<file path="config.mk">
export PLATFORM = asap7
export DESIGN_NAME = lane_seq
export DESIGN_NICKNAME = d
export VERILOG_FILES = /design/src/rtl/lane_seq.sv
export SDC_FILE = /design/constraint.sdc
export NUM_CORES = 1
export LEC_CHECK = 0
export BUFFER_PORTS_ARGS = -buffer_cell BUFx2_ASAP7_75t_R
export CAP_MARGIN = 5
export CORE_ASPECT_RATIO = 0.75
export CORE_UTILIZATION = 50
export CORNER = TC
export CTS_CLUSTER_DIAMETER = 8
export DETAILED_ROUTE_END_ITERATION = 8
export PLACE_DENSITY = 0.87
export RECOVER_POWER = 100
export SETUP_SLACK_MARGIN = 5.0
export SYNTH_ARGS = -nofsm -noshare
export SYNTH_HDL_FRONTEND = slang
export SYNTH_SLANG_ARGS = --single-unit
</file>
<file path="constraint.sdc">
# times in ps, capacitances in fF
create_clock -name clk -period 250 [get_ports clk]
set_input_delay 50 -clock clk [delete_from_list [all_inputs] [get_ports clk]]
set_output_delay 50 -clock clk [all_outputs]
set_load 2 [all_outputs]
</file>
<file path="src/rtl/lane_seq.sv">
// Time-multiplexing sequencer: runs one 4-element vector op through a single
// combinational lane over four cycles and returns the assembled result vector.
module lane_seq #(
    parameter int LANES = 4,
    parameter int W     = 16
) (
    input  logic                 clk,
    input  logic                 rst_n,
    input  logic                 in_valid,
    output logic                 in_ready,
    input  logic [2:0]           in_ctrl,
    input  logic [LANES*W-1:0]   in_vec,
    input  logic [1:0]           in_idx,
    input  logic [W-1:0]         in_srcb,
    output logic [2:0]           lane_ctrl,
    output logic [1:0]           lane_id,
    output logic [W-1:0]         lane_v,
    output logic [1:0]           lane_idx,
    output logic [W-1:0]         lane_srcb,
    input  logic [W-1:0]         lane_res,
    output logic                 out_valid,
    input  logic                 out_ready,
    output logic [LANES*W-1:0]   out_vec,
    output logic                 busy
);

    localparam logic [1:0] IDLE = 2'd0;
    localparam logic [1:0] RUN  = 2'd1;
    localparam logic [1:0] DONE = 2'd2;

    logic [1:0]         state;
    logic [1:0]         cnt;
    logic [2:0]         ctrl_q;
    logic [LANES*W-1:0] vec_q;
    logic [1:0]         idx_q;
    logic [W-1:0]       srcb_q;
    logic [LANES*W-1:0] res_q;
    logic               accept;

    assign in_ready  = (state == IDLE) || ((state == DONE) && out_ready);
    assign accept    = in_valid && in_ready;
    assign out_valid = (state == DONE);
    assign busy      = (state == RUN) || (state == DONE);
    // Gate the result so a stale vector from a discarded op is never visible.
    assign out_vec   = (state == DONE) ? res_q : '0;

    always_comb begin
        lane_ctrl = '0;
        lane_id   = '0;
        lane_v    = '0;
        lane_idx  = '0;
        lane_srcb = '0;
        if (state == RUN) begin
            lane_ctrl = ctrl_q;
            lane_id   = cnt;
            lane_v    = vec_q[int'(cnt)*W +: W];
            lane_idx  = idx_q;
            lane_srcb = srcb_q;
        end
    end

    always_ff @(posedge clk or negedge rst_n) begin
        if (!rst_n) begin
            state  <= IDLE;
            cnt    <= '0;
            ctrl_q <= '0;
            vec_q  <= '0;
            idx_q  <= '0;
            srcb_q <= '0;
            res_q  <= '0;
        end else if (accept) begin
            // Accept from DONE delivers the current result on this same edge.
            ctrl_q <= in_ctrl;
            vec_q  <= in_vec;
            idx_q  <= in_idx;
            srcb_q <= in_srcb;
            cnt    <= '0;
            state  <= RUN;
        end else begin
            case (state)
                RUN: begin
                    res_q[int'(cnt)*W +: W] <= lane_res;
                    cnt <= cnt + 2'd1;
                    if (cnt == 2'd3) state <= DONE;
                end
                DONE: if (out_ready) state <= IDLE;
                IDLE: ;
                default: state <= IDLE;
            endcase
        end
    end

endmodule

</file>
==> results.toml, run 1 <==
[critical_path]
r2r_end = "res_q[51]$_DFFE_PN0P_"
worstPathArrival_ps = 289
crit_start = "cnt[0]$_DFFE_PN0P_"
reg2reg_slack_ps = -46
rr_worst_depth = 9
worst_setup_path_end_kind = "output pin"
critPathKind = "flip-flop to output pin"
critPathRequiredTime_ps = 200
r2r_start = "state[1]$_DFFE_PN0P_"
cp-start-kind = "flip-flop"
path_max_fanout = 5

[timing]
finClkSkew_ps = 5.02
fin_setup_tns_ps = -12037
rsz0062_at_grt = "yes"
fin_ws_ps = -89.1
finalHoldViolCount = 0
tightest_slew_ps = 173
fmax_mhz = 2950
fin_crit_sh_pct = 136
relSlewSlack_pct = 45.9
setup_violations = 258
slew_viol_final = 0
holdWs_ps = 4.57
timing.final.crit_period_ps = 339

[min_path]
hp-class = "primary input to flip-flop"
hp-start = "in_srcb[5]"
holdPathEnd = "srcb_q[5]$_DFFE_PN0P_"
min_path_cells = 3

[layout]
syn2layout_area_growth_pct = 50.5
fillCellCount = 913
nets = 1468
layout_common_cells = "BUFx2, AO21x1, DFFASRHQNx1, TIEHIx1, BUFx3"
drive_gt1_share_pct = 42.7
antennaDiodeCount = 0
final_common_cell = "BUFx2"

[global_routing]
grt_usage_pct = 13.6
gr-usage-m2_pct = 33.2
grt_use_m4_pct = 4.96
grt_pass1_vias = 9068
grt-busiest-layer = "M2"
grtUsagem3_pct = 25.0
grt_pass1_wl_um = 4990
grt.overflow.total = 0
grt_max_degree = 36

[clock_network]
cts_max_path_buffers = 2
numCtsBuffers = 17
root_buffer = "BUFx4"
cts_tree = "done"
clk_latency_ps = 85
clock-sinks = 153
clkTransAtPathRegs_ps = 17
h-tree-depth = 4

[detailed_routing]
drt_iter0_markers = 387
vias = 10800
routedWlPerCell_um = 2.55
drt-total-wl_um = 3760
ant_nets = 0
routed_via_density = 7.36
drcViolationCount = 0
dr.pass1.iters = 4

[power]
ir_drop_v = 0.00998
power_leakage_uw = 0.144
p_per_area_nw_per_um2 = 28800
power_uw = 4920

[floorplanning]
boundaryPins = 211
fp.dieH_um = 15.1
initial_core_util_pct = 50.5
die_width_um = 19.4
fp-row-count = 48
core-area_um2 = 225
die_area_um2 = 292

[run_status]
outcome = "finished, violations left"
violations = "setup timing"

[yosys]
ys_seq_area_share_pct = 51.1
synth_cell_types = 27
synth-seq-cells = 153
syn_inst = 798
synth_area_um2 = 114
yosysWarningCount = 1
avgSynthCellArea_um2 = 0.142

[placed_design]
place.gp.congestion = 0.603
post-place-ws_ps = -4.49
port_buffers = 210
dp_hpwl_um = 2150

[job]
cap_violations = 0
report_power, final:
group	internal [µW]	switching [µW]	leakage [µW]
clock	320	341	0.00717
combinational	1410	1380	0.111
sequential	1210	263	0.0259
how the worst max path moves through the flow:
stage / slack (ps) / cells after the start / to
floorplan: 4 / 4 / lane_v[12]
global placement: -6 / 5 / state[1]$_DFFE_PN0P_
detailed placement: -4 / 5 / state[1]$_DFFE_PN0P_
CTS: -85 / 7 / lane_v[3]
global route: -98 / 6 / lane_srcb[14]
finish: -89 / 6 / lane_v[6]
cells in the mapped netlist:
library cell    n  area [µm²]
INVx3           2       0.146
AOI21x1         1       0.117
BUFx6f          4       0.583
BUFx2          46        3.35
BUFx4f          8       0.933
AND4x1         16        1.63
NAND2x1        35        3.06
AO21x2         12        1.22
TIEHIx1         1      0.0437
OR4x1           2       0.204
AND2x2         16        1.40
AO31x2          1       0.233
OR4x2           2       0.233
AO21x1        153        13.4
AO32x1         17        1.98
INVx4           1      0.0875
NOR2x1        107        9.36
AND5x1         48        5.60
INVx1          82        3.59
BUFx3          16        1.40
BUFx12f         2       0.525
AND3x1         68        5.95
OAI21x1         2       0.233
OA21x2          1       0.102
INVx2           1      0.0583
OA211x2         1       0.117
DFFASRHQNx1   153        58.0
critical path, stage by stage, from the launching register on:
cell and delay (ps):
DFFASRHQNx1 59, BUFx6f 25, BUFx4f 25, NOR2x1 13, AO21x1 27, AO32x1 32, BUFx3 21
cell type report:
type / count / area (µm²) / area share [%]
clock buffers: 17 / 3.37 / 1.97
clock inverters: 15 / 2.10 / 1.23
inverters: 86 / 4.01 / 2.35
multi-input cells: 484 / 47.8 / 28.0
flip-flops and latches: 153 / 58.0 / 33.9
well taps: 96 / 2.80 / 1.64
tie cells: 153 / 6.69 / 3.92
repair buffers: 465 / 45.8 / 26.8
repair inverters: 3 / 0.350 / 0.205
flip-flops by register name (all words and copies together), names as in the netlist:
signal,count
cnt,2
ctrl_q,3
idx_q,2
res_q,64
srcb_q,16
state,2
vec_q,64
repair_timing:
item,CTS,global route
setup buffers,17,10
resized for setup,182,122
endpoints found under the hold margin,104,57
hold buffers,91,57
setup endpoints to repair,179,258
cloned,13,20
pin swaps,21,14
metal layers:
| metal | routed length (µm) | part of all wire (%) |
|---|---|---|
| M7 | 0 | 0 |
| M6 | 0 | 0 |
| M5 | 144 | 3.8 |
| M4 | 649 | 17 |
| M3 | 1790 | 48 |
| M2 | 1180 | 31 |
kinds of logic (layout without fill, tap and decap cells):
family	Yosys count	count (layout)	share of synthesized area, %
flip-flops	153	153	51.1
AO/OA/AOI/OAI	188	188	15.3
buffers and inverters	162	586	9.40
AND/OR/NAND/NOR	294	296	24.2
other	1	153	0.0385
metrics by stage:
stage / std cells / utilization [%] / instance area (µm²)
3_5_place_dp: 1233 / 61.4 / 138
3_3_place_gp: 1233 / 61.4 / 138
2_1_floorplan: 950 / - / 120
4_1_cts: 1386 / 70.3 / 158
5_1_grt: 1472 / 76.1 / 171
6_report: 1472 / 76.1 / 171
(Power assumes the default switching activity.)
==> run 2: changes to the inputs <==
--- a/config.mk
+++ b/config.mk
@@ -7,7 +7,7 @@
 export LEC_CHECK = 0
 export BUFFER_PORTS_ARGS = -buffer_cell BUFx2_ASAP7_75t_R
 export CAP_MARGIN = 5
-export CORE_ASPECT_RATIO = 0.75
+export CORE_ASPECT_RATIO = 0.6
 export CORE_UTILIZATION = 50
 export CORNER = TC
 export CTS_CLUSTER_DIAMETER = 8
@@ -15,6 +15,7 @@
 export PLACE_DENSITY = 0.87
 export RECOVER_POWER = 100
 export SETUP_SLACK_MARGIN = 5.0
+export SLEW_MARGIN = 20
 export SYNTH_ARGS = -nofsm -noshare
 export SYNTH_HDL_FRONTEND = slang
 export SYNTH_SLANG_ARGS = --single-unit
==> results.toml, run 2 (synthesized netlist as in run 1, its figures left out) <==
[power]
pwr-share-clk_pct = 13.6
ir_drop_v = 0.0128
power.internal_uw = 3020
combPwrFrac_pct = 56.5
p_switching_uw = 2000
power_leakage_uw = 0.147
p_seq_share_pct = 30.0
p_per_area_nw_per_um2 = 29200
power_uw = 5020
swShare_pct = 39.8

[floorplanning]
boundaryPins = 211
initial_core_util_pct = 51.7
core-area_um2 = 220
die_width_um = 21.5
fp-row-count = 42
die_area_um2 = 293
fp.dieH_um = 13.7

[layout]
drive_gt1_share_pct = 45.4
largestRegisters = "res_q: 64 flops, vec_q: 64 flops, srcb_q: 16 flops"
final_common_cell = "BUFx2"
multi_input_area_um2 = 51.5
utilization_pct = 78.2
antennaDiodeCount = 0
syn2layout_area_growth_pct = 51.3
nets = 1445
layout_common_cells = "BUFx2, DFFASRHQNx1, TIEHIx1"
final_cells = 1435
fillCellCount = 887
register_area_um2 = 58.0

[critical_path]
critical_path.max_stage_delay_ps = 70
worst_setup_path_end_kind = "output pin"
critPathRequiredTime_ps = 200
cp_cell_sequence = "BUFx3 > BUFx6f > NAND2x2 > BUFx6f > NOR2x2 > BUFx6f"
path_buf_inv = 4
crit_family = "buffers and inverters"
critPathKind = "flip-flop to output pin"
worstPathArrival_ps = 300
path_max_fanout = 5
crit_path_top_delay_cell = "DFFASRHQNx1"
crit_top_cell = "BUFx6f"
cp-start-kind = "flip-flop"

[timing]
fin_crit_sh_pct = 140
relSlewSlack_pct = 52.7
setup_violations = 255
fmax_mhz = 2860
fin_ws_ps = -99.6
timing.final.crit_period_ps = 350
finClkSkew_ps = 4.84
rsz0062_at_grt = "yes"
holdWs_ps = 3.36
tightest_slew_ps = 151
finalHoldViolCount = 0
slew_viol_final = 0

[detailed_routing]
drt-total-wl_um = 3840
drt_iter0_markers = 479
vias = 10800
routedWlPerCell_um = 2.67
drcViolationCount = 0
routed_via_density = 7.54
ant_nets = 0
dr.pass1.iters = 4

[clock_network]
h-tree-depth = 4
clock-sinks = 153
root_buffer = "BUFx4"
cts_max_path_buffers = 2
clk_latency_ps = 85
clkTransAtPathRegs_ps = 16
numCtsBuffers = 17
cts_tree = "done"

[global_routing]
grt_pass1_vias = 9729
grt_usage_pct = 15.3
grt_pass1_wl_um = 5490
grt_max_degree = 41
grt.overflow.total = 0

[min_path]
hp-class = "primary input to flip-flop"

[placed_design]
dp_hpwl_um = 2310
port_buffers = 210
dpl.cell_count = 1222
place.gp.congestion = 0.610

[job]
cap_violations = 0

[run_status]
violations = "setup timing"
outcome = "finished, violations left"
==> run 2: final timing paths <==
path / from / endpoint / slack (ps) / depth (start not counted)
max: state[1]$_DFFE_PN0P_ / lane_idx[1] / -100 / 6
min in group asynchronous: rst_n / vec_q[28]$_DFFE_PN0P_ / 22 / 3
min: in_vec[19] / vec_q[19]$_DFFE_PN0P_ / 3 / 3
min reg2reg: vec_q[35]$_DFFE_PN0P_ / vec_q[35]$_DFFE_PN0P_ / 68 / 2
max in group asynchronous: rst_n / vec_q[34]$_DFFE_PN0P_ / 106 / 4
max reg2reg: state[1]$_DFFE_PN0P_ / cnt[1]$_DFFE_PN0P_ / -38 / 7
==> run 2: repair_timing <==
item	4_1_cts	5_1_grt
cloned	30	2
setup endpoints to repair	249	259
pin swaps	21	8
setup buffers	23	5
resized for setup	280	79
hold endpoints to repair	101	42
hold buffers	86	42
==> run 2: cell type report <==
| class | instances | area share [%] |
|---|---|---|
| timing repair inverter | 3 | 0.229 |
| tie | 153 | 3.90 |
| clock buffer | 26 | 2.84 |
| multi-input combinational | 484 | 29.9 |
| timing repair buffer | 442 | 25.4 |
| sequential | 153 | 33.8 |
| inverter | 86 | 2.33 |
| clock inverter | 4 | 0.187 |
| tap | 84 | 1.43 |
==> run 2: routing by layer <==
| layer | GRT usage, % | wire (µm) | vias up |
|---|---|---|---|
| M2 | 34.1 | 1110 | 5685 |
| M1 | - | - | 3653 |
| M6 | 0.106 | 2 | 0 |
| M3 | 28.7 | 1780 | 1290 |
| M5 | 3.92 | 175 | 2 |
| M7 | 0 | 0 | - |
| M4 | 9.11 | 779 | 192 |
==> run 2: power groups by stage <==
stage                     combinational, µW  clock (µW)  sequential, µW
after floorplan                        1620           0            1400
after global routing                   2910         702            1520
after detailed placement               2040           0            1430
after global placement                 2010           0            1430
final                                  2830         681            1500
after CTS                              2610         678            1470
==> run 2: worst reg2reg max path, delay by kind of cell (launching register included) <==
family                 cells  stage delay, ps
AO/OA/AOI/OAI              1              49
buffers and inverters      5             126
AND/OR/NAND/NOR            1              27
flip-flops                 1              70
==> run 2: per-stage QoR <==
stage / setup WS (ps) / setup TNS [ps] / instance area (µm²)
after floorplan: 3.55 / 0 / 120
after global placement: -6.14 / -305 / 138
after detailed placement: -10.2 / -667 / 138
after CTS: -97.2 / -11199 / 165
after global routing: -111 / -14715 / 172
final: -99.6 / -12815 / 172
==> run 3: changes to the inputs <==
--- a/config.mk
+++ b/config.mk
@@ -15,6 +15,7 @@
 export PLACE_DENSITY = 0.87
 export RECOVER_POWER = 100
 export SETUP_SLACK_MARGIN = 5.0
+export SKIP_LAST_GASP = 1
 export SLEW_MARGIN = 20
 export SYNTH_ARGS = -nofsm -noshare
 export SYNTH_HDL_FRONTEND = slang
==> results.toml, run 3 (synthesized netlist as in run 1, its figures left out) <==
[run_status]
outcome = "finished, violations left"
violations = "setup timing"

[timing]
finClkSkew_ps = 4.61
setup_violations = 257
holdWs_ps = 2.69
fmax_mhz = 2860
timing.final.crit_period_ps = 349
tightest_slew_ps = 155
rsz0062_at_grt = "yes"
slew_viol_final = 0
fin_ws_ps = -99.4
finalHoldViolCount = 0
relSlewSlack_pct = 51.7
fin_crit_sh_pct = 140

[layout]
utilization_pct = 79.0
syn2layout_area_growth_pct = 53.0
layout_common_cells = "BUFx2, DFFASRHQNx1, TIEHIx1"
fillCellCount = 875
final_common_cell = "BUFx2"
finish.instance_area_um2 = 174
drive_gt1_share_pct = 45.5
largestRegisters = "res_q: 64 flops, vec_q: 64 flops, srcb_q: 16 flops"
antennaDiodeCount = 0
nets = 1458

[clock_network]
clock-sinks = 153
cts_max_path_buffers = 2
root_buffer = "BUFx4"
cts_tree = "done"
h-tree-depth = 4
numCtsBuffers = 17
clk_latency_ps = 85
clkTransAtPathRegs_ps = 16

[min_path]
hp-start = "in_vec[19]"
hp-class = "primary input to flip-flop"

[critical_path]
crit_start = "cnt[0]$_DFFE_PN0P_"
critPathRequiredTime_ps = 200
r2r_start = "state[1]$_DFFE_PN0P_"
critical_path.max_stage_delay_ps = 66
worst_setup_path_end_kind = "output pin"
cp_cell_sequence = "BUFx6f > BUFx6f > NOR2x1 > AO21x2 > AO32x1 > BUFx3"
critPathKind = "flip-flop to output pin"
worstPathArrival_ps = 299
crit_top_cell = "BUFx6f"
path_max_fanout = 5
cp-start-kind = "flip-flop"
crit_path_top_delay_cell = "DFFASRHQNx1"

[detailed_routing]
drt-total-wl_um = 3930
drt_iter0_markers = 493
wl_m2_um = 1120
drcViolationCount = 0
vias = 11000
wl_m4_um = 815
routed_via_density = 7.61
ant_nets = 0
dr_wl_m3_um = 1820
routedWlPerCell_um = 2.71
dr.pass1.iters = 4

[power]
p_switching_uw = 2020
ir_drop_v = 0.0137
combPwrFrac_pct = 57.6
p_per_area_nw_per_um2 = 29500
power_uw = 5130
power.internal_uw = 3110
p_seq_share_pct = 29.1
power_leakage_uw = 0.150
swShare_pct = 39.4
pwr-share-clk_pct = 13.3

[floorplanning]
die_area_um2 = 293
die_width_um = 21.5
fp-row-count = 42
boundaryPins = 211
core-area_um2 = 220
initial_core_util_pct = 51.7
fp.dieH_um = 13.7

[placed_design]
post-place-ws_ps = -10.2
port_buffers = 210
place.gp.congestion = 0.610
dp_hpwl_um = 2310
dpl_cell_area_um2 = 138

[global_routing]
grt_max_degree = 41
grt_pass1_wl_um = 5490
grt_pass1_vias = 9731
grt_usage_pct = 15.3
grt.overflow.total = 0

[job]
cap_violations = 0
-- run 3: cell count changes in the layout (fill, tap and decap cells not counted) --
cell	previous run	this run
AND3x1	67	66
NOR2x2	88	80
INVx3	5	4
BUFx4f	6	8
NOR2x1	19	27
BUFx12f	27	33
BUFx2	258	253
BUFx3	86	96
AND3x2	0	1
INVx6	0	1
-- run 3: worst paths after layout --
path	endpoint	slack [ps]	depth (start not counted)
max reg2reg	cnt[1]$_DFFE_PN0P_	-57	8
min in group asynchronous	res_q[13]$_DFFE_PN0P_	19	3
min reg2reg	vec_q[35]$_DFFE_PN0P_	69	2
max in group asynchronous	vec_q[34]$_DFFE_PN0P_	101	4
min	vec_q[19]$_DFFE_PN0P_	3	3
max	lane_v[6]	-99	6
-- run 3: what timing repair did --
item,in CTS,in global routing
setup buffers,23,10
gates cloned,30,9
gates resized for setup,276,108
pin swaps,10,14
setup endpoints to repair,249,259
hold buffers,86,43
endpoints found under the hold margin,101,43
-- run 3: critical path: cells and delay by family (launching register included) --
| kind | cells | cell delay (ps) |
|---|---|---|
| AOI/OAI and AO/OA | 2 | 66 |
| DFF | 1 | 66 |
| buffers and inverters | 3 | 69 |
| and+or+nand+nor | 1 | 11 |
-- run 3: through the flow --
stage / instances / TNS [ps]
2_1_floorplan: 950 / 0
3_3_place_gp: 1222 / -305
3_5_place_dp: 1222 / -667
4_1_cts: 1391 / -11296
6_report: 1448 / -14512
5_1_grt: 1448 / -16162
-- run 3: per-layer routing --
| layer | share of wire [%] | GRT usage [%] | vias up |
|---|---|---|---|
| M7 | 0 | 0 | - |
| M2 | 28 | 34.2 | 5746 |
| M5 | 4.3 | 3.94 | 4 |
| M1 | - | - | 3679 |
| M6 | 0.18 | 0.106 | 0 |
| M3 | 46 | 28.6 | 1379 |
| M4 | 21 | 9.11 | 217 |
-- run 3: area by class of cell --
type,instances,area (µm²),area share (%)
flip-flops and latches,153,58.0,33.4
inverters,86,4.05,2.33
tie cells,153,6.69,3.85
repair buffers,455,45.9,26.4
clock inverters,4,0.321,0.185
repair inverters,3,0.394,0.227
clock buffers,26,4.88,2.81
multi-input cells,484,51.0,29.4
well taps,84,2.45,1.41
-- run 3: power by group through the flow --
stage | Clock (µW) | Sequential [µW] | Combinational (µW)
final | 683 | 1500 | 2950
after floorplan | 0 | 1400 | 1620
after global routing | 703 | 1510 | 3030
after detailed placement | 0 | 1430 | 2040
after global placement | 0 | 1430 | 2010
after CTS | 678 | 1470 | 2610
